This design was run with a modified .lib file in place of the original IHP SG13G2 PDK's. Gate delays, capacitances and power were changed (see the excerpt below), so these are not the results of the original IHP SG13G2. The PDK's .lef, .gds and wire RC files are unchanged.

$ cat src/rtl/k12a_run_ctl.sv
// Run controller for the k12a core: gates the core clock enable and reset, and
// arbitrates the memory bus between the core and host commands while paused.
module k12a_run_ctl #(
  parameter int RESET_CYCLES = 4,
  parameter int MEM_LATENCY  = 1
) (
  input  logic        cpu_clock,
  input  logic        reset,
  input  logic        cmd_valid,
  output logic        cmd_ready,
  input  logic [2:0]  cmd_op,
  input  logic [15:0] cmd_addr,
  input  logic [7:0]  cmd_data,
  output logic        rsp_valid,
  output logic        rsp_err,
  output logic [7:0]  rsp_data,
  input  logic        cpu_halted,
  input  logic [15:0] cpu_pc,
  input  logic        bp_enable,
  input  logic [15:0] bp_addr,
  output logic        cpu_clk_en,
  output logic        cpu_reset_n,
  output logic        host_mem_en,
  output logic        host_mem_we,
  output logic [15:0] host_mem_addr,
  output logic [7:0]  host_mem_wdata,
  input  logic [7:0]  host_mem_rdata,
  output logic        running,
  output logic [1:0]  stop_cause,
  output logic [2:0]  fsm_state
);

  // Command handshake: a command transfers in a cycle with cmd_valid && cmd_ready;
  // responses are single-cycle rsp_valid pulses with no backpressure.
  typedef enum logic [2:0] {S_RST, S_PAUSED, S_RUN, S_STEP, S_MEM} state_t;

  localparam logic [2:0] OP_RUN  = 3'd1;
  localparam logic [2:0] OP_STOP = 3'd2;
  localparam logic [2:0] OP_STEP = 3'd3;
  localparam logic [2:0] OP_RCPU = 3'd4;
  localparam logic [2:0] OP_RD   = 3'd5;
  localparam logic [2:0] OP_WR   = 3'd6;
  localparam logic [2:0] OP_RSVD = 3'd7;

  localparam logic [15:0] RST_LAST = 16'(RESET_CYCLES - 1);
  localparam logic [15:0] MEM_LAST = 16'(MEM_LATENCY - 1);

  state_t      state, state_n;
  logic [7:0]  cnt;
  logic [15:0] tmr;
  logic        bp_armed, rst_rsp;
  logic        mem_we_q;
  logic [15:0] mem_addr_q;
  logic [7:0]  mem_wdata_q;
  logic        running_q, rsp_valid_q, rsp_err_q;
  logic [1:0]  cause_q;
  logic [7:0]  rsp_data_q;

  logic        ready, clk_en, mem_en, bp_hit;
  logic        rsp_set, err_set, cause_wr;
  logic [1:0]  cause_val;
  logic [7:0]  rsp_data_n;
  logic        paused_cmd;

  assign paused_cmd = (state == S_PAUSED) && cmd_valid;

  always_comb begin
    state_n    = state;
    ready      = 1'b0;
    clk_en     = 1'b0;
    mem_en     = 1'b0;
    bp_hit     = 1'b0;
    rsp_set    = 1'b0;
    err_set    = 1'b0;
    cause_wr   = 1'b0;
    cause_val  = 2'd0;
    rsp_data_n = 8'h00;
    case (state)
      S_RST: begin
        clk_en = 1'b1;
        if (tmr == RST_LAST) begin
          state_n  = S_PAUSED;
          cause_wr = 1'b1;
          rsp_set  = rst_rsp;
        end
      end
      S_PAUSED: begin
        ready = 1'b1;
        if (cmd_valid) begin
          case (cmd_op)
            OP_RUN:        begin state_n = S_RUN; rsp_set = 1'b1; end
            OP_STEP:       state_n = S_STEP;
            OP_RCPU:       state_n = S_RST;
            OP_RD, OP_WR:  state_n = S_MEM;
            OP_RSVD:       begin rsp_set = 1'b1; err_set = 1'b1; end
            default:       rsp_set = 1'b1;
          endcase
        end
      end
      S_RUN: begin
        ready  = 1'b1;
        bp_hit = bp_enable && bp_armed && (cpu_pc == bp_addr);
        clk_en = !cpu_halted && !bp_hit;
        if (cmd_valid) begin
          rsp_set = 1'b1;
          err_set = (cmd_op != OP_STOP);
        end
        // Hardware stop causes take priority over a coincident host STOP.
        if (cpu_halted) begin
          state_n = S_PAUSED; cause_wr = 1'b1; cause_val = 2'd1;
        end else if (bp_hit) begin
          state_n = S_PAUSED; cause_wr = 1'b1; cause_val = 2'd2;
        end else if (cmd_valid && cmd_op == OP_STOP) begin
          state_n = S_PAUSED; cause_wr = 1'b1; cause_val = 2'd0;
        end
      end
      S_STEP: begin
        if (cpu_halted) begin
          state_n = S_PAUSED; cause_wr = 1'b1; cause_val = 2'd1; rsp_set = 1'b1;
        end else begin
          clk_en = 1'b1;
          if (cnt == 8'd0) begin
            state_n = S_PAUSED; cause_wr = 1'b1; cause_val = 2'd3; rsp_set = 1'b1;
          end
        end
      end
      S_MEM: begin
        mem_en = 1'b1;
        if (tmr == MEM_LAST) begin
          state_n    = S_PAUSED;
          cause_wr   = 1'b1;
          rsp_set    = 1'b1;
          rsp_data_n = mem_we_q ? 8'h00 : host_mem_rdata;
        end
      end
      default: state_n = S_RST;
    endcase
  end

  always_ff @(posedge cpu_clock) begin
    if (reset) begin
      state       <= S_RST;
      cnt         <= 8'd0;
      tmr         <= 16'd0;
      bp_armed    <= 1'b0;
      rst_rsp     <= 1'b0;
      mem_we_q    <= 1'b0;
      mem_addr_q  <= 16'd0;
      mem_wdata_q <= 8'd0;
      running_q   <= 1'b0;
      cause_q     <= 2'd0;
      rsp_valid_q <= 1'b0;
      rsp_err_q   <= 1'b0;
      rsp_data_q  <= 8'd0;
    end else begin
      state       <= state_n;
      // tmr counts cycles spent in the current state.
      tmr         <= (state_n != state) ? 16'd0 : tmr + 16'd1;
      running_q   <= (state_n == S_RUN);
      rsp_valid_q <= rsp_set;
      rsp_err_q   <= err_set;
      rsp_data_q  <= rsp_data_n;
      if (cause_wr) cause_q <= cause_val;
      if (paused_cmd && cmd_op == OP_STEP) cnt <= cmd_data;
      else if (state == S_STEP) cnt <= cnt - 8'd1;
      if (paused_cmd && (cmd_op == OP_RD || cmd_op == OP_WR)) begin
        mem_addr_q  <= cmd_addr;
        mem_wdata_q <= cmd_data;
        mem_we_q    <= (cmd_op == OP_WR);
      end
      // Arming waits for the PC to leave bp_addr so RUN can resume from a breakpoint.
      if (paused_cmd && cmd_op == OP_RUN) bp_armed <= 1'b0;
      else if (state == S_RUN && cpu_pc != bp_addr) bp_armed <= 1'b1;
      if (paused_cmd && cmd_op == OP_RCPU) rst_rsp <= 1'b1;
      else if (state == S_RST && state_n == S_PAUSED) rst_rsp <= 1'b0;
    end
  end

  assign cmd_ready      = ready && !reset;
  assign cpu_clk_en     = clk_en && !reset;
  assign cpu_reset_n    = (state != S_RST) && !reset;
  assign host_mem_en    = mem_en && !reset;
  assign host_mem_we    = mem_en && mem_we_q && !reset;
  assign host_mem_addr  = mem_addr_q;
  assign host_mem_wdata = mem_wdata_q;
  assign rsp_valid      = rsp_valid_q;
  assign rsp_err        = rsp_err_q;
  assign rsp_data       = rsp_data_q;
  assign running        = running_q;
  assign stop_cause     = cause_q;
  assign fsm_state      = state;

endmodule

$ cat config.mk
export PLATFORM = ihp-sg13g2
export DESIGN_NAME = k12a_run_ctl
export DESIGN_NICKNAME = d
export VERILOG_FILES = /design/src/rtl/k12a_run_ctl.sv
export SDC_FILE = /design/constraint.sdc
export NUM_CORES = 1
export LEC_CHECK = 0
export ABC_AREA = 1
export BUFFER_PORTS_ARGS = -buffer_cell sg13g2_buf_2
export CAP_MARGIN = 10
export CELL_PAD_IN_SITES_DETAIL_PLACEMENT = 1
export CELL_PAD_IN_SITES_GLOBAL_PLACEMENT = 1
export CORE_MARGIN = 17
export CORE_UTILIZATION = 35
export CTS_CLUSTER_DIAMETER = 60
export DETAILED_ROUTE_END_ITERATION = 10
export GPL_TIMING_DRIVEN = 0
export LIB_FILES = /design/modified/sg13g2_stdcell_typ_1p20V_25C.lib
export PLACE_DENSITY = 0.85
export SLEW_MARGIN = 20
export SYNTH_ARGS = -nofsm -noshare
export SYNTH_HDL_FRONTEND = slang
export SYNTH_SLANG_ARGS = --single-unit
$ cat constraint.sdc
create_clock -name cpu_clock -period 3.6 [get_ports cpu_clock]
set_clock_uncertainty 0.1 [all_clocks]
set_input_delay 0.18 -clock cpu_clock [delete_from_list [all_inputs] [get_ports cpu_clock]]
set_output_delay 0.18 -clock cpu_clock [all_outputs]
set_load 0.02 [all_outputs]
$ cat ihp-sg13g2_excerpts/config.mk
# Excerpt of ihp-sg13g2/config.mk
# The design's config.mk overrides what is set with ?=.
export DONT_USE_CELLS += \
sg13g2_lgcp_1 \
sg13g2_sighold \
sg13g2_slgcp_1 \
sg13g2_dfrbp_2
export IO_PLACER_V ?= Metal2
export IO_PLACER_H ?= Metal3
export MIN_ROUTING_LAYER    ?= Metal2
export MAX_ROUTING_LAYER    ?= Metal5
$ cat ihp-sg13g2_excerpts/tech.lef
# Excerpt of ihp-sg13g2/lef/sg13g2_tech.lef
LAYER Metal1
  TYPE ROUTING ;
  DIRECTION HORIZONTAL ;
  PITCH 0.42 ;
  WIDTH 0.16 ;
END Metal1
LAYER Metal2
  TYPE ROUTING ;
  DIRECTION VERTICAL ;
  PITCH 0.48 ;
  WIDTH 0.20 ;
END Metal2
LAYER Metal3
  TYPE ROUTING ;
  DIRECTION HORIZONTAL ;
  PITCH 0.42 ;
  WIDTH 0.20 ;
END Metal3
LAYER Metal4
  TYPE ROUTING ;
  DIRECTION VERTICAL ;
  PITCH 0.48 ;
  WIDTH 0.20 ;
END Metal4
LAYER Metal5
  TYPE ROUTING ;
  DIRECTION HORIZONTAL ;
  PITCH 0.42 ;
  WIDTH 0.20 ;
END Metal5
# Excerpt of ihp-sg13g2/lef/sg13g2_stdcell.lef
SITE CoreSite
  CLASS CORE ;
  SIZE 0.48 BY 3.78 ;
END CoreSite
$ cat ihp-sg13g2_excerpts/setRC.tcl
# Excerpt of ihp-sg13g2/setRC.tcl
# Resistance in kohm and capacitance in pF, per um of wire. Final timing uses extracted values instead.
set_layer_rc -layer Metal2 -resistance 2.53519E-03 -capacitance 1.69121E-04
set_layer_rc -layer Metal3 -resistance 1.54329E-03 -capacitance 1.82832E-04
set_layer_rc -layer Metal4 -resistance 6.31424E-04 -capacitance 1.66454E-04
set_layer_rc -layer Metal5 -resistance 6.84051E-04 -capacitance 8.57431E-05
set_wire_rc -signal -resistance 2.07259E-03 -capacitance 1.73072E-04
set_wire_rc -clock -resistance 2.48603E-03 -capacitance 1.44812E-04
$ cat ihp-sg13g2_excerpts/modified/cells.lib
/* modified .lib (not the original values) */
/* Excerpt of the modified library that the flow read. Cells: for some kinds of gate, the type with
   the most total area after synthesis of run 1. It also covers part of the worst setup path after
   layout of run 1. Delay tables are given for some arcs of that path, cut to the rows and columns
   near its slews and loads. The other tables are samples, cut to their first index points.
   Everything else is left out. */
/* /design/modified/sg13g2_stdcell_typ_1p20V_25C.lib (modified) */
library (sg13g2_stdcell_typ_1p20V_25C) {
  delay_model : table_lookup;
  capacitive_load_unit (1,pf);
  leakage_power_unit : "1pW";
  time_unit : "1ns";
  voltage_unit : "1V";
  nom_voltage : 1.2;
  power_lut_template (POWER_7x7ds1) {
    variable_1 : input_transition_time;
    variable_2 : total_output_net_capacitance;
  }
  lu_table_template (TIMING_DELAY_7x7ds1) {
    variable_1 : input_net_transition;
    variable_2 : total_output_net_capacitance;
  }
  power_lut_template (passive_POWER_7x1ds1) {
    variable_1 : input_transition_time;
  }
  cell (sg13g2_a21oi_1) {
    area : 9.072;
    cell_leakage_power : 161.413;
    pin (Y) {
      direction : "output";
      function : "!((A1*A2)+B1)";
      max_capacitance : 0.3;
      internal_power () {
        related_pin : "B1";
        rise_power (POWER_7x7ds1) {
          index_1 ("0.0186, 0.0966");
          index_2 ("0.001, 0.0234");
          values ( \
            "0.00227092, 0.00272402", \
            "0.00221073, 0.00247201" \
          );
        }
      }
    }
    pin (A1) {
      direction : "input";
      capacitance : 0.00277281;
    }
    pin (A2) {
      direction : "input";
      capacitance : 0.00280553;
    }
    pin (B1) {
      direction : "input";
      capacitance : 0.00264803;
    }
  }
  cell (sg13g2_a21oi_2) {
    area : 14.5152;
    pin (Y) {
      direction : "output";
      function : "!((A1*A2)+B1)";
      max_capacitance : 0.6;
      timing () {
        related_pin : "A1";
        timing_sense : negative_unate;
        timing_type : combinational;
        cell_rise (TIMING_DELAY_7x7ds1) {
          index_1 ("0.0966, 0.174, 0.3294");
          index_2 ("0.001, 0.0468");
          values ( \
            "0.0598951, 0.187695", \
            "0.0714132, 0.211839", \
            "0.0847181, 0.254277" \
          );
        }
      }
    }
    pin (A1) {
      direction : "input";
      capacitance : 0.005348;
    }
    pin (A2) {
      direction : "input";
      capacitance : 0.00559386;
    }
    pin (B1) {
      direction : "input";
      capacitance : 0.0051889;
    }
  }
  cell (sg13g2_and2_1) {
    area : 9.072;
    cell_leakage_power : 206.415;
    pin (X) {
      direction : "output";
      function : "(A*B)";
      max_capacitance : 0.3;
      timing () {
        related_pin : "A";
        timing_sense : positive_unate;
        timing_type : combinational;
        cell_rise (TIMING_DELAY_7x7ds1) {
          index_1 ("0.0186, 0.0966");
          index_2 ("0.001, 0.0234");
          values ( \
            "0.0636456, 0.129679", \
            "0.0945477, 0.161515" \
          );
        }
      }
    }
    pin (A) {
      direction : "input";
      capacitance : 0.00244086;
    }
    pin (B) {
      direction : "input";
      capacitance : 0.00243468;
    }
  }
  cell (sg13g2_buf_1) {
    area : 7.2576;
    cell_leakage_power : 122.452;
    pin (X) {
      direction : "output";
      function : "A";
      max_capacitance : 0.3;
    }
    pin (A) {
      direction : "input";
      capacitance : 0.00203705;
    }
  }
  cell (sg13g2_buf_8) {
    area : 23.5872;
    pin (X) {
      direction : "output";
      function : "A";
      max_capacitance : 2.4;
      timing () {
        related_pin : "A";
        timing_sense : positive_unate;
        timing_type : combinational;
        cell_rise (TIMING_DELAY_7x7ds1) {
          index_1 ("0.0966, 0.174, 0.3294");
          index_2 ("0.001, 0.1872");
          values ( \
            "0.127403, 0.228065", \
            "0.160855, 0.264188", \
            "0.209228, 0.31863" \
          );
        }
      }
    }
    pin (A) {
      direction : "input";
      capacitance : 0.0077092;
    }
  }
  cell (sg13g2_dfrbpq_1) {
    area : 48.9888;
    cell_leakage_power : 581.988;
    pin (Q) {
      direction : "output";
      function : "IQ";
      max_capacitance : 0.3;
      timing () {
        related_pin : "CLK";
        timing_sense : non_unate;
        timing_type : rising_edge;
        cell_rise (TIMING_DELAY_7x7ds1) {
          index_1 ("0.0186, 0.0966, 0.174");
          index_2 ("0.001, 0.0234, 0.039, 0.0648");
          values ( \
            "0.228216, 0.323472, 0.386713, 0.491643", \
            "0.283069, 0.379165, 0.442576, 0.546983", \
            "0.320546, 0.416465, 0.47986, 0.584251" \
          );
        }
      }
    }
    pin (CLK) {
      direction : "input";
      capacitance : 0.00321283;
      internal_power () {
        rise_power (passive_POWER_7x1ds1) {
          index_1 ("0.0186, 0.0966, 0.174");
          values ( \
            "0.00684902, 0.00660951, 0.00662588" \
          );
        }
      }
    }
    pin (D) {
      direction : "input";
      capacitance : 0.00164676;
    }
    pin (RESET_B) {
      direction : "input";
      capacitance : 0.00590053;
    }
    ff (IQ,IQN) {
      clear : "RESET_B'";
      clocked_on : "CLK";
      next_state : "D";
    }
  }
  cell (sg13g2_inv_1) {
    area : 5.4432;
    cell_leakage_power : 69.3035;
    pin (Y) {
      direction : "output";
      function : "!(A)";
      max_capacitance : 0.3;
    }
    pin (A) {
      direction : "input";
      capacitance : 0.00237998;
    }
  }
  cell (sg13g2_inv_2) {
    area : 7.2576;
    pin (Y) {
      direction : "output";
      function : "!(A)";
      max_capacitance : 0.6;
      timing () {
        related_pin : "A";
        timing_sense : negative_unate;
        timing_type : combinational;
        cell_fall (TIMING_DELAY_7x7ds1) {
          index_1 ("0.0186, 0.0966");
          index_2 ("0.001, 0.0468");
          values ( \
            "0.0176489, 0.0731002", \
            "0.0349025, 0.119594" \
          );
        }
      }
    }
    pin (A) {
      direction : "input";
      capacitance : 0.00471015;
    }
  }
  cell (sg13g2_nand2_1) {
    area : 7.2576;
    cell_leakage_power : 137.305;
    pin (Y) {
      direction : "output";
      function : "!(A*B)";
      max_capacitance : 0.3;
    }
    pin (A) {
      direction : "input";
      capacitance : 0.00242418;
    }
    pin (B) {
      direction : "input";
      capacitance : 0.00250162;
    }
  }
  cell (sg13g2_nand2_2) {
    area : 10.8864;
    pin (Y) {
      direction : "output";
      function : "!(A*B)";
      max_capacitance : 0.6;
      timing () {
        related_pin : "A";
        timing_sense : negative_unate;
        timing_type : combinational;
        cell_fall (TIMING_DELAY_7x7ds1) {
          index_1 ("0.174, 0.3294");
          index_2 ("0.001, 0.0468");
          values ( \
            "0.0767834, 0.261421", \
            "0.0969461, 0.33327" \
          );
        }
      }
    }
    pin (A) {
      direction : "input";
      capacitance : 0.00469696;
    }
    pin (B) {
      direction : "input";
      capacitance : 0.00479903;
    }
  }
  cell (sg13g2_nor2_1) {
    area : 7.2576;
    cell_leakage_power : 119.41;
    pin (Y) {
      direction : "output";
      function : "!(A+B)";
      max_capacitance : 0.3;
      internal_power () {
        related_pin : "B";
        rise_power (POWER_7x7ds1) {
          index_1 ("0.0186, 0.0966");
          index_2 ("0.001, 0.0234, 0.039");
          values ( \
            "0.00130969, 0.00155465, 0.00155612", \
            "0.00126078, 0.00140614, 0.00142697" \
          );
        }
      }
    }
    pin (A) {
      direction : "input";
      capacitance : 0.00337515;
    }
    pin (B) {
      direction : "input";
      capacitance : 0.00324016;
    }
  }
  cell (sg13g2_nor2_2) {
    area : 10.8864;
    pin (Y) {
      direction : "output";
      function : "!(A+B)";
      max_capacitance : 0.3;
      timing () {
        related_pin : "B";
        timing_sense : negative_unate;
        timing_type : combinational;
        cell_rise (TIMING_DELAY_7x7ds1) {
          index_1 ("0.174, 0.3294, 0.6408");
          index_2 ("0.001, 0.0234, 0.039, 0.0648");
          values ( \
            "0.0795469, 0.206865, 0.271904, 0.370956", \
            "0.0982943, 0.262396, 0.341359, 0.453467", \
            "0.122908, 0.341146, 0.444063, 0.584777" \
          );
        }
      }
    }
    pin (A) {
      direction : "input";
      capacitance : 0.00644169;
    }
    pin (B) {
      direction : "input";
      capacitance : 0.0062208;
    }
  }
  cell (sg13g2_o21ai_1) {
    area : 9.072;
    cell_leakage_power : 220.354;
    pin (Y) {
      direction : "output";
      function : "!((A1+A2)*B1)";
      max_capacitance : 0.3;
      timing () {
        related_pin : "A1";
        timing_sense : negative_unate;
        timing_type : combinational;
        cell_rise (TIMING_DELAY_7x7ds1) {
          index_1 ("0.0186, 0.0966, 0.174");
          index_2 ("0.001, 0.0234, 0.039");
          values ( \
            "0.0808782, 0.270589, 0.400491", \
            "0.115371, 0.309799, 0.440043", \
            "0.1378, 0.343356, 0.474077" \
          );
        }
      }
    }
    pin (A1) {
      direction : "input";
      capacitance : 0.0028321;
    }
    pin (A2) {
      direction : "input";
      capacitance : 0.0028061;
    }
    pin (B1) {
      direction : "input";
      capacitance : 0.00269609;
    }
  }
  cell (sg13g2_or4_1) {
    area : 14.5152;
    cell_leakage_power : 208.503;
    pin (X) {
      direction : "output";
      function : "(A+B+C+D)";
      max_capacitance : 0.3;
      timing () {
        related_pin : "A";
        timing_sense : positive_unate;
        timing_type : combinational;
        cell_rise (TIMING_DELAY_7x7ds1) {
          index_1 ("0.0186, 0.0966, 0.174");
          index_2 ("0.001, 0.0234, 0.039");
          values ( \
            "0.055391, 0.112497, 0.148728", \
            "0.0907166, 0.147697, 0.183941", \
            "0.115127, 0.17312, 0.209232" \
          );
        }
      }
    }
    pin (A) {
      direction : "input";
      capacitance : 0.00315718;
    }
    pin (B) {
      direction : "input";
      capacitance : 0.00304652;
    }
    pin (C) {
      direction : "input";
      capacitance : 0.00300656;
    }
    pin (D) {
      direction : "input";
      capacitance : 0.00290639;
    }
  }
  cell (sg13g2_tiehi) {
    area : 7.2576;
    cell_leakage_power : 53.4208;
    pin (L_HI) {
      direction : "output";
      function : "1";
    }
  }
  cell (sg13g2_xnor2_1) {
    area : 14.5152;
    cell_leakage_power : 237.616;
    pin (Y) {
      direction : "output";
      function : "!(A^B)";
      max_capacitance : 0.3;
      timing () {
        related_pin : "A";
        timing_sense : non_unate;
        timing_type : combinational;
        cell_rise (TIMING_DELAY_7x7ds1) {
          index_1 ("0.0186, 0.0966");
          index_2 ("0.001, 0.0234");
          values ( \
            "0.0598357, 0.205057", \
            "0.0901316, 0.240441" \
          );
        }
      }
    }
    pin (A) {
      direction : "input";
      capacitance : 0.00483474;
    }
    pin (B) {
      direction : "input";
      capacitance : 0.00437595;
    }
  }
}
# results with the modified .lib
# Cells and area after synthesis of run 1, for the excerpt's cell types

Cells by type:

| cell                          | number | area (um^2) |
|---|---|---|
| dfrbpq_1                      | 67     | 3282.2 |
| a21oi_1                       | 50     | 453.6 |
| nor2_1                        | 55     | 399.2 |
| inv_1                         | 70     | 381.0 |
| xnor2_1                       | 23     | 333.8 |
| nand2_1                       | 29     | 210.5 |
| nand2_2                       | 13     | 141.5 |
| buf_1                         | 11     | 79.8 |
| and2_1                        | 7      | 63.5 |
| o21ai_1                       | 5      | 45.4 |
| or4_1                         | 3      | 43.5 |
| buf_8                         | 1      | 23.6 |
| nor2_2                        | 2      | 21.8 |
| a21oi_2                       | 1      | 14.5 |
| inv_2                         | 1      | 7.3 |
| tiehi                         | 1      | 7.3 |
| types not in the excerpt (13) | 86     | 857.8 |
| total                         | 425    | 6366.3 |

# Slew, load and delay along the final worst setup path of run 1

Extracted parasitics: loads include the wires, and delays are computed at the effective capacitance, not at the whole load.

Kind: flip-flop to flip-flop
Launch clock arrival: 0.4532 ns

Arcs:

| cell     | pins     | transitions  | wire delay to the input (ns) | slew at the input (ns) | output load (pF) | cell delay (ns) | arrival at the output (ns) |
|---|---|---|---|---|---|---|---|
| dfrbpq_1 | CLK to Q | rise to rise | 0.0000                       | 0.0503                 | 0.0327           | 0.3834          | 0.8366 |
| nor3_2   | B to Y   | rise to fall | 0.0006                       | 0.2014                 | 0.0114           | 0.1205          | 0.9577 |
| nand2_2  | A to Y   | fall to rise | 0.0002                       | 0.0783                 | 0.0101           | 0.0653          | 1.0232 |
| inv_2    | A to Y   | rise to fall | 0.0001                       | 0.0514                 | 0.0110           | 0.0397          | 1.0630 |
| nand3_1  | A to Y   | fall to rise | 0.0001                       | 0.0281                 | 0.0235           | 0.1203          | 1.1834 |
| nor2_2   | B to Y   | rise to fall | 0.0005                       | 0.1451                 | 0.0159           | 0.1069          | 1.2908 |
| buf_1    | A to X   | fall to fall | 0.0003                       | 0.0733                 | 0.0399           | 0.2292          | 1.5203 |
| nor2_2   | B to Y   | fall to rise | 0.0003                       | 0.1746                 | 0.0341           | 0.2514          | 1.7720 |
| nand2_2  | A to Y   | rise to fall | 0.0003                       | 0.2198                 | 0.0087           | 0.1163          | 1.8887 |
| nor2_1   | A to Y   | fall to rise | 0.0001                       | 0.0859                 | 0.0096           | 0.1477          | 2.0364 |
| nand3_1  | C to Y   | rise to fall | 0.0001                       | 0.1266                 | 0.0065           | 0.1584          | 2.1949 |
| a21oi_2  | A1 to Y  | fall to rise | 0.0000                       | 0.1144                 | 0.0269           | 0.1360          | 2.3310 |
| buf_8    | A to X   | rise to rise | 0.0006                       | 0.1183                 | 0.0151           | 0.1444          | 2.4760 |
| buf_1    | A to X   | rise to rise | 0.0001                       | 0.0350                 | 0.0568           | 0.2925          | 2.7686 |
| nand2_2  | A to Y   | rise to fall | 0.0002                       | 0.3202                 | 0.0066           | 0.1240          | 2.8928 |
| inv_1    | A to Y   | fall to rise | 0.0001                       | 0.0952                 | 0.0030           | 0.0483          | 2.9412 |

Data arrival time: 2.9412 ns
Data required time: 3.7824 ns
Setup slack: 0.8412 ns

# results with the modified .lib
==> summary.md, run 1 <==
| Metric | Value |
|---|---|
| Total number of vias | `3599` |
| Worst EP arrival | `2.94 ns` |
| Final setup fails | `0` |
| Failing checks | `fanout limit` |
| Cell Area, Synth | `6370 um^2` |
| Leakage | `517 nW` |
| Critical Path Source | `fsm_state[2]` |
| Overall power | `1.51 mW` |
| CP Max Fanout | `8` |
| Run status | `complete, but fails checks` |
| Clock latency on the worst-skew pair | `0.46 ns` |
| Die width | `169 um` |
| Yosys Warn Count | `1` |
| Post-synth top cells | `inv_1 (70), dfrbpq_1 (67), nor2_1 (55)` |
| Wirelength per Cell | `26.6 um` |
| TritonCTS Buffers | `17` |
| RSZ-0062 raised after global routing | `no` |
| DRC viols | `0` |
| Ys flop type | `dfrbpq_1` |
| Setup_tns | `0 ns` |
| # nets final | `about 750` |
| Number of max-cap violations | `0` |
| P_sw | `around 340 uW` |
| Gate power share | `0.104` |
| Hold WC Path Type | `primary input to flip-flop` |
| First-pass GRT wire length | `between 20000 and 30000 um` |
| Antenna viol nets, final | `0` |
| Critical Path End Type | `flip-flop` |
| Synth unique cells | `29` |
| Clock period minus worst slack | `2.76 ns` |
| Initial drt markers | `170` |
| Clk pin slew, worst setup/hold paths | `0.05 ns` |
| GP Congestion | `0.510` |
| Power density over cell area | `165 nW/um^2` |
| Endpoints failing hold | `0` |
| Max-fanout violation count | `1` |
| Clk sink count | `67` |
| Cell taking the most area after synthesis | `dfrbpq_1` |
| GR Overflow Total | `0` |
| Initial antenna violation count | `0` |
| Share of layout cells above drive strength 1 | `0.241` |
| Synth top area share | `0.516` |
| Worst vdd ir | `2430 uV` |
| Initial Util | `0.358` |
| Row count | `35` |
| Achievable frequency | `about 360 MHz` |
| Slew of the pin with the lowest slew margin | `0.374 ns` |
| Setup Crit Path Kind | `flip-flop to flip-flop` |
| Clock power frac | `0.473` |
| Final Cycle Share | `0.766` |
| Avg Cell Area, Syn | `15.0 um^2` |
| Inst Count DP | `618` |
| Max Slew Vio Count | `0` |
| Hold Crit Start | `bp_enable` |
| Area contributors post-synth | `dfrbpq_1 (52%), a21oi_1 (7.1%), nor2_1 (6.3%), inv_1 (6.0%), nor2b_1 (5.3%)` |
| Hpwl dp | `about 13000 um` |
| Core ar. | `17800 um^2` |
| Sw Ratio | `0.224` |
| Die Ht | `169 um` |
| Vias in the first global route | `3685` |
| Count leader, synth | `inv_1` |
| P&R area growth vs syn | `44.1%` |
| Pre-antenna DRT Iters | `4` |
| CTS tree | `done` |
| Startpoint Class | `flip-flop` |
| Max clock buf depth | `2` |
| Port bufs | `roughly 120` |
| Root buffer cell | `buf_4` |
| Largest net degree at the start of global routing | `17` |
| Via density | `5.25` |
| Flop pwr share | `0.422` |
| Pint | `1.17 mW` |
| R2R Path Start | `fsm_state[2]` |
| IO Count | `117` |
| Ant diodes | `0` |
| Worst EP required | `3.78 ns` |
| Drt total wl | `roughly 18000 um` |
| Slew HR | `0.851` |
| Synth Register Bits | `67` |
| H-tree Lvls | `4` |
| Mapped Cells | `between 400 and 500` |
| Die area | `28500 um^2` |
| Post-route insts no fill | `around 700` |
| Setup repair bufs after CTS | `0` |
| GRT Util Overall | `0.0876` |
| Tapcells | `0` |
| Sequential fraction of the synthesis area | `0.516` |
## cell families (layout without fill, tap and decap cells)
logic type	after synthesis	after routing	share of synthesized area
compound gates	70	70	0.106
flops	67	67	0.516
simple gates	178	178	0.242
buf+inv	84	279	0.0789
xor+xnor	25	25	0.0570
other cells	1	67	0.00114
## metrics by stage
stage	setup WS (ns)	util	hold WS [ns]	cell area, um^2
2_1_floorplan	1.69	-	0.206	6850
3_3_place_gp	1.33	0.444	0.283	7890
3_5_place_dp	0.944	0.449	0.290	7980
4_1_cts	0.883	0.516	0.0363	9180
5_1_grt	0.606	0.516	0.0886	9180
6_report	0.841	0.516	0.0635	9180
## path summary, 6_finish.rpt
| kind | endpoint | slack, ns | depth (start not counted) |
|---|---|---|---|
| hold / removal | stop_cause[1] | 0.06 | 6 |
| setup / recovery | tmr[12] | 0.84 | 15 |
| setup reg to reg | tmr[12] | 0.84 | 15 |
| hold reg to reg | bp_armed | 0.31 | 2 |
## worst max-delay path, cell delays in order (launching register included)
cell	delay, ns
dfrbpq_1	0.38
nor3_2	0.12
nand2_2	0.07
inv_2	0.04
nand3_1	0.12
nor2_2	0.11
buf_1	0.23
nor2_2	0.25
nand2_2	0.12
nor2_1	0.15
nand3_1	0.16
a21oi_2	0.14
buf_8	0.14
buf_1	0.29
nand2_2	0.12
inv_1	0.05
## per-layer routing
metal	vias up	GRT usage	part of all wire	wire length [um]
Metal1	1845	-	-	-
Metal4	0	0.00575	0.048	868
Metal5	-	0	0	0
Metal3	89	0.114	0.36	6540
Metal2	1665	0.247	0.59	10800
## power by group through the flow
stage	clock (mW)	sequential [mW]	combinational, mW
2_1_floorplan	0	0.648	0.0670
3_3_place_gp	0	0.647	0.119
3_5_place_dp	0	0.647	0.127
4_1_cts	0.711	0.637	0.154
5_1_grt	0.759	0.637	0.173
6_report	0.715	0.637	0.157
## state kept, by name, summed over array words and instances (netlist names), 2 cells and up
name / count
stop_cause: 2
fsm_state: 3
host_mem_wdata: 8
host_mem_addr: 16
rsp_data: 8
cnt: 8
tmr: 16
## layout make-up
class                   count  area [um^2]
fillers                  1260         8600
clock buffers              30          581
tie cells                  67          486
multi-input cells         273         2570
repair buffers            165         1750
flip-flops and latches     67         3280
inverters                  72          399
plain buffers              12          103
## layout by cell type (no fill, tap or decap), types with 8 or more instances in the layout
cell / count
inv_1: 70
dlygate4sd3_1: 38
nand2_1: 29
tiehi: 67
nand2_2: 13
buf_1: 23
buf_8: 17
nor2b_1: 37
a22oi_1: 12
a21oi_1: 50
xnor2_1: 23
nand3_1: 10
buf_4: 14
buf_2: 115
dfrbpq_1: 67
nor2_1: 55
nand4_1: 8
## repair_timing
action,4_1_cts,5_1_grt
setup endpoints to repair,0,0
gates resized for setup,0,0
hold buffers,38,0
endpoints found under the hold margin,46,0
Power figures use the tool's default switching activity.
==> run 2, diff against run 1 <==
--- a/config.mk
+++ b/config.mk
@@ -16,7 +16,7 @@
 export DETAILED_ROUTE_END_ITERATION = 10
 export GPL_TIMING_DRIVEN = 0
 export LIB_FILES = /design/modified/sg13g2_stdcell_typ_1p20V_25C.lib
-export PLACE_DENSITY = 0.85
+export PLACE_DENSITY = 0.88
 export SLEW_MARGIN = 20
 export SYNTH_ARGS = -nofsm -noshare
 export SYNTH_HDL_FRONTEND = slang
==> constraint.sdc (replaced) <==
create_clock -name cpu_clock -period 2.3 [get_ports cpu_clock]
set_clock_uncertainty 0.1 [all_clocks]
set_input_delay 0.115 -clock cpu_clock [delete_from_list [all_inputs] [get_ports cpu_clock]]
set_output_delay 0.115 -clock cpu_clock [all_outputs]
set_load 0.02 [all_outputs]
# results with the modified .lib
==> run 2 against run 1 <==
Effect of this change:
- the run still ends with fanout limit unresolved
- combinational power grew 73%
- clock power rose by 58%
- critical path depth increased by 1
- total power is 59% higher
- cell count is 2.2% higher
- design area is 2.2% higher
- clock-buffer cell count unchanged
- global-route usage up 0.83 points
- sequential share of layout area fell by 0.72 points
- hold slack got worse by 0.014 ns
- register-to-register slack got worse by 0.82 ns
==> summary.md, run 2 (synthesis gave the netlist of run 1 again) <==
| Metric | Value |
|---|---|
| Clock period minus worst slack | `~2.3 ns` |
| Slowest-stage cell, CP | `dfrbpq_2` |
| Slew of the pin with the lowest slew margin | `between 0.3 and 0.4 ns` |
| Largest net degree at the start of global routing | `17` |
| Hold WC Path Type | `primary input to flip-flop` |
| DP Area | `roughly 8000 um^2` |
| Run status | `complete, but fails checks` |
| Share of layout cells above drive strength 1 | `0.255` |
| Max-fanout violation count | `1` |
| Vias in the first global route | `3898` |
| Commonest non-fill, non-tap cells in the layout | `buf_2 (116), inv_1 (70), tiehi (67)` |
| DRC viols | `0` |
| Failing checks | `fanout limit` |
| Max clock buf depth | `2` |
| First-pass GRT wire length | `29400 um` |
| Initial drt markers | `between 300 and 400` |
| Critical path, cell by cell | `inv_4 -> nor3_2 -> nand2_2 -> inv_2 -> nand3_1 -> nor2_2 -> buf_8 -> nor2_2 -> nand2_2 -> nor2_2 -> nand3_1 -> a21oi_2 -> buf_8 -> buf_8 -> nand2_2 -> inv_1` |
| PnR worst setup slack | `0.0218 ns` |
| Die Ht | `~170 um` |
| CTS tree | `done` |
| Tapcells | `0` |
| Crit path buffers/inverters | `6` |
| Final setup fails | `0` |
| Via density | `5.64` |
| Worst EP arrival | `2.48 ns` |
| Die area | `28500 um^2` |
| # nets final | `762` |
| Hpwl dp | `13200 um` |
| Worst vdd ir | `4170 uV` |
| Max Slew Vio Count | `0` |
| Pre-antenna DRT Iters | `5` |
| CP Max Fanout | `8` |
| Commonest non-fill, non-tap cell in the layout | `buf_2` |
| Fin util | `0.528` |
| Detail Route Metal4 WL | `1790 um` |
| Power density over cell area | `256 nW/um^2` |
| Setup_tns | `0 ns` |
| Port bufs | `115` |
| Clk sink count | `67` |
| IO Count | `117` |
| H-tree Lvls | `4` |
| Filler cell count | `1263` |
| Number of max-cap violations | `0` |
| Crit path largest cell delay | `0.33 ns` |
| Initial Util | `0.358` |
| Core ar. | `17800 um^2` |
| Clock latency on the worst-skew pair | `0.46 ns` |
| Startpoint Class | `flip-flop` |
| Root buffer cell | `buf_4` |
| GR Overflow Total | `0` |
| Row count | `35` |
| Critical Path End Type | `flip-flop` |
| GRT Util Overall | `0.0959` |
| TritonCTS Buffers | `17` |
| Inst Count DP | `~620` |
| Initial antenna violation count | `1` |
| WL Metal3 | `6760 um` |
| GP Congestion | `0.461` |
| Wirelength per Cell | `29.5 um` |
| Clk pin slew, worst setup/hold paths | `around 0.050 ns` |
| Fin area | `9380 um^2` |
| Crit path max-delay family | `simple AND/OR/NAND/NOR gates` |
| Placement Setup Slack | `-0.343 ns` |
| Setup Crit Path Kind | `flip-flop to flip-flop` |
| Leakage | `499 nW` |
| Worst EP required | `2.50 ns` |
| Antenna viol nets, final | `0` |
| Die width | `169 um` |
| Endpoints failing hold | `0` |
| Achievable frequency | `around 440 MHz` |
| Ant diodes | `0` |
| Metal2 WL | `12100 um` |
| Final Cycle Share | `0.991` |
| P&R area growth vs syn | `47.3%` |
| Drt total wl | `20700 um` |
| Slew HR | `0.864` |
| Total number of vias | `around 4000` |
| Post-route insts no fill | `701` |
-- run 2: per-stage QoR --
step / power [mW] / hold WS [ns]
2_1_floorplan: 1.12 / 0.141
3_3_place_gp: 1.20 / 0.231
3_5_place_dp: 1.21 / 0.235
4_1_cts: 2.35 / 0.0272
5_1_grt: 2.50 / 0.0323
6_report: 2.40 / 0.0490
-- run 2: worst paths after layout --
path / from / endpoint / slack, ns / depth (start not counted)
setup reg to reg: fsm_state[0] / tmr[11] / 0.02 / 16
hold / removal: reset / bp_armed / 0.05 / 3
setup / recovery: fsm_state[0] / tmr[11] / 0.02 / 16
hold reg to reg: cnt[5] / cnt[5] / 0.30 / 2
-- run 2: timing repair --
item	in CTS	in global routing
gates resized for setup	6	12
setup endpoints to repair	13	14
hold endpoints to repair	49	0
hold buffers	40	0
pin swaps	1	7
setup buffers	2	11
-- run 2: worst min-delay path: stages --
cell	delay [ns]
buf_1	0.11
buf_1	0.23
nor3_1	0.11
-- run 2: final cells by class --
class / instances / area (um^2) / share of cell area
sequential: 67 / 3290 / 0.350
clock buffer: 30 / 581 / 0.0619
tie: 67 / 486 / 0.0518
multi-input combinational: 273 / 2610 / 0.278
timing repair buffer: 180 / 1910 / 0.204
inverter: 72 / 399 / 0.0426
buffer: 12 / 103 / 0.0110
-- run 2: report_power, final --
group	switching, mW	internal, mW	total [mW]
Clock	0.397	0.732	1.13
Combinational	0.150	0.121	0.271
Sequential	0.0111	0.989	1.00
Total	0.558	1.84	2.40
-- run 2: per-layer routing --
| layer | global-route usage | share of wire |
|---|---|---|
| Metal4 | 0.0147 | 0.086 |
| Metal5 | 0 | 0.00087 |
| Metal2 | 0.279 | 0.59 |
| Metal3 | 0.112 | 0.33 |
==> run 3, diff against run 2 <==
--- a/config.mk
+++ b/config.mk
@@ -12,7 +12,8 @@
 export CELL_PAD_IN_SITES_GLOBAL_PLACEMENT = 1
 export CORE_MARGIN = 17
 export CORE_UTILIZATION = 35
-export CTS_CLUSTER_DIAMETER = 60
+export CTS_BUF_LIST = sg13g2_buf_16
+export CTS_CLUSTER_DIAMETER = 120
 export DETAILED_ROUTE_END_ITERATION = 10
 export GPL_TIMING_DRIVEN = 0
 export LIB_FILES = /design/modified/sg13g2_stdcell_typ_1p20V_25C.lib
# results with the modified .lib
==> run 3 against run 2 <==
Effect of this change:
- clock-buffer cell count decreased by 13
- highest routed layer unchanged
- flip-flop and latch count unchanged
- die area unchanged
- sequential share of layout area decreased by 0.12 points
- routed wire length decreased by 1.9%
- the run still ends with fanout limit unresolved
- critical endpoint is now tmr[6]
- total power increased by 17%
- clock power increased by 35%
- core utilization increased by 0.18 points
- sequential power about the same
- combinational power decreased by 3%
- via count decreased by 3.4%
- worst setup slack improved by 0.081 ns
==> summary.md, run 3 (synthesis gave the netlist of run 1 again) <==
| Metric | Value |
|---|---|
| Slew HR | `0.849` |
| Max-fanout violation count | `1` |
| TritonCTS Buffers | `17` |
| Max Slew Vio Count | `0` |
| Worst vdd ir | `4640 uV` |
| Port bufs | `~120` |
| Row count | `35` |
| Pint | `2.18 mW` |
| Initial antenna violation count | `0` |
| Largest net degree at the start of global routing | `17` |
| Critical path, cell by cell | `inv_1 -> nand3_1 -> inv_1 -> buf_2 -> nor2_2 -> nand2_2 -> nor2_2 -> nand3_1 -> a21oi_2 -> buf_8 -> buf_4 -> nand2_2 -> inv_1` |
| Crit path max-delay family | `simple AND/OR/NAND/NOR gates` |
| Pre-antenna DRT Iters | `4` |
| Tapcells | `0` |
| Final setup fails | `0` |
| Die area | `28500 um^2` |
| Initial drt markers | `244` |
| Vias in the first global route | `between 3000 and 4000` |
| Power density over cell area | `297 nW/um^2` |
| Clk pin slew, worst setup/hold paths | `0.03 ns` |
| Hold path cells | `3` |
| GP Congestion | `0.461` |
| Sw Ratio | `0.222` |
| CP Max Fanout | `8` |
| DRC viols | `0` |
| Root buffer cell | `buf_16` |
| Register Area | `roughly 3300 um^2` |
| GRT Util Overall | `0.0933` |
| Failing checks | `fanout limit` |
| Die Ht | `169 um` |
| Hold WC Path Type | `primary input to flip-flop` |
| GR Overflow Total | `0` |
| Inst Count DP | `618` |
| Filler cell count | `1268` |
| CTS tree | `done` |
| Reg2Reg Depth | `13` |
| Achievable frequency | `455 MHz` |
| P&R area growth vs syn | `47.8%` |
| Most used cell, CP | `inv_1` |
| Multi-input gate area | `between 2000 and 3000 um^2` |
| Wirelength per Cell | `29.7 um` |
| Clock latency on the worst-skew pair | `0.29 ns` |
| Ant diodes | `0` |
| Crit path largest cell delay | `0.32 ns` |
| IO Count | `117` |
| Critical Path End Type | `flip-flop` |
| Drt total wl | `20300 um` |
| Clock power frac | `0.548` |
| Max clock buf depth | `2` |
| WP depth | `13` |
| Commonest non-fill, non-tap cell in the layout | `buf_2` |
| Startpoint Class | `flip-flop` |
| # nets final | `about 740` |
| Endpoints failing hold | `0` |
| Critical Path Source | `fsm_state[2]` |
| H-tree Lvls | `4` |
| Core ar. | `17800 um^2` |
| Initial Util | `0.358` |
| Clk sink count | `67` |
| Setup Crit Path Kind | `flip-flop to flip-flop` |
| P_sw | `621 uW` |
| Fin util | `0.529` |
| Share of layout cells above drive strength 1 | `0.242` |
| Worst EP required | `2.32 ns` |
| Via density | `roughly 5.6` |
| Hold Crit Start | `cmd_valid` |
| R2R Path Start | `fsm_state[2]` |
| Number of max-cap violations | `0` |
| First-pass GRT wire length | `29300 um` |
| Leakage | `502 nW` |
| Antenna viol nets, final | `0` |
| Gate power share | `0.094` |
| Worst EP arrival | `2.21 ns` |
| Crit path buffers/inverters | `6` |
| Post-route insts no fill | `slightly below 700` |
| Commonest non-fill, non-tap cells in the layout | `buf_2 (116), inv_1 (83), tiehi (67)` |
| Total number of vias | `3818` |
| Flop pwr share | `0.359` |
| Final Cycle Share | `0.956` |
| Slowest-stage cell, CP | `dfrbpq_2` |
| Hpwl dp | `13200 um` |
| Slew of the pin with the lowest slew margin | `roughly 0.38 ns` |
| Clock period minus worst slack | `2.20 ns` |
| Die width | `~170 um` |
| Run status | `complete, but fails checks` |
-- run 3: cell count changes in the layout (fill, tap and decap cells not counted), moves of 9 or more --
cell	before	now
buf_4	14	1
inv_1	70	83
buf_8	19	2
buf_1	33	24
buf_16	0	17
dlygate4sd3_1	40	31
-- run 3: per-stage QoR --
step	hold WS (ns)	power (mW)	area, um^2	setup slack (ns)	setup TNS (ns)
2_1_floorplan	0.141	1.12	6850	0.394	0
3_3_place_gp	0.231	1.20	7890	0.0262	0
3_5_place_dp	0.235	1.21	7980	-0.343	-2.73
4_1_cts	0.00321	2.77	9340	0.0289	0
5_1_grt	0.0173	2.89	9410	-0.0187	-0.0869
6_report	0.0133	2.80	9410	0.102	0
-- run 3: metal layers --
layer,track usage,wire (um),up-vias
Metal5,0,20,-
Metal3,0.108,6520,158
Metal4,0.00495,1460,2
Metal1,-,-,1841
Metal2,0.282,12300,1817
-- run 3: worst reg2reg max path, delay by kind of cell (launching register included) --
kind                   cells  stage delay, ns
AO/OA/AOI/OAI              1            0.13
buffers and inverters      6            0.70
flip-flops                 1            0.32
AND/OR/NAND/NOR            6            0.78
-- run 3: power by group through the flow --
stage	logic, mW	clock network [mW]	registers [mW]
6_report	0.262	1.53	1.00
5_1_grt	0.286	1.60	1.00
4_1_cts	0.240	1.53	1.00
3_5_place_dp	0.198	0	1.01
3_3_place_gp	0.185	0	1.01
2_1_floorplan	0.105	0	1.01
-- run 3: final cells by class --
type | instances | area share
plain buffers | 12 | 0.0110
clock buffers | 17 | 0.0819
clock inverters | 13 | 0.00752
inverters | 72 | 0.0424
multi-input cells | 273 | 0.277
flip-flops and latches | 67 | 0.349
tie cells | 67 | 0.0517
repair buffers | 162 | 0.180
-- run 3: timing repair --
action                                  in CTS  in global routing
resized for setup                            5                 11
hold endpoints to repair                    35                  1
pin swaps                                    1                  2
cloned                                       0                  0
endpoints found under the setup margin      15                 14
setup buffers                                2                  2
hold buffers                                30                  1
-- run 3: worst paths after layout --
path,end,slack (ns)
setup reg to reg,tmr[6],0.10
hold / removal,rsp_err,0.01
hold reg to reg,stop_cause[0],0.31
setup / recovery,tmr[6],0.10
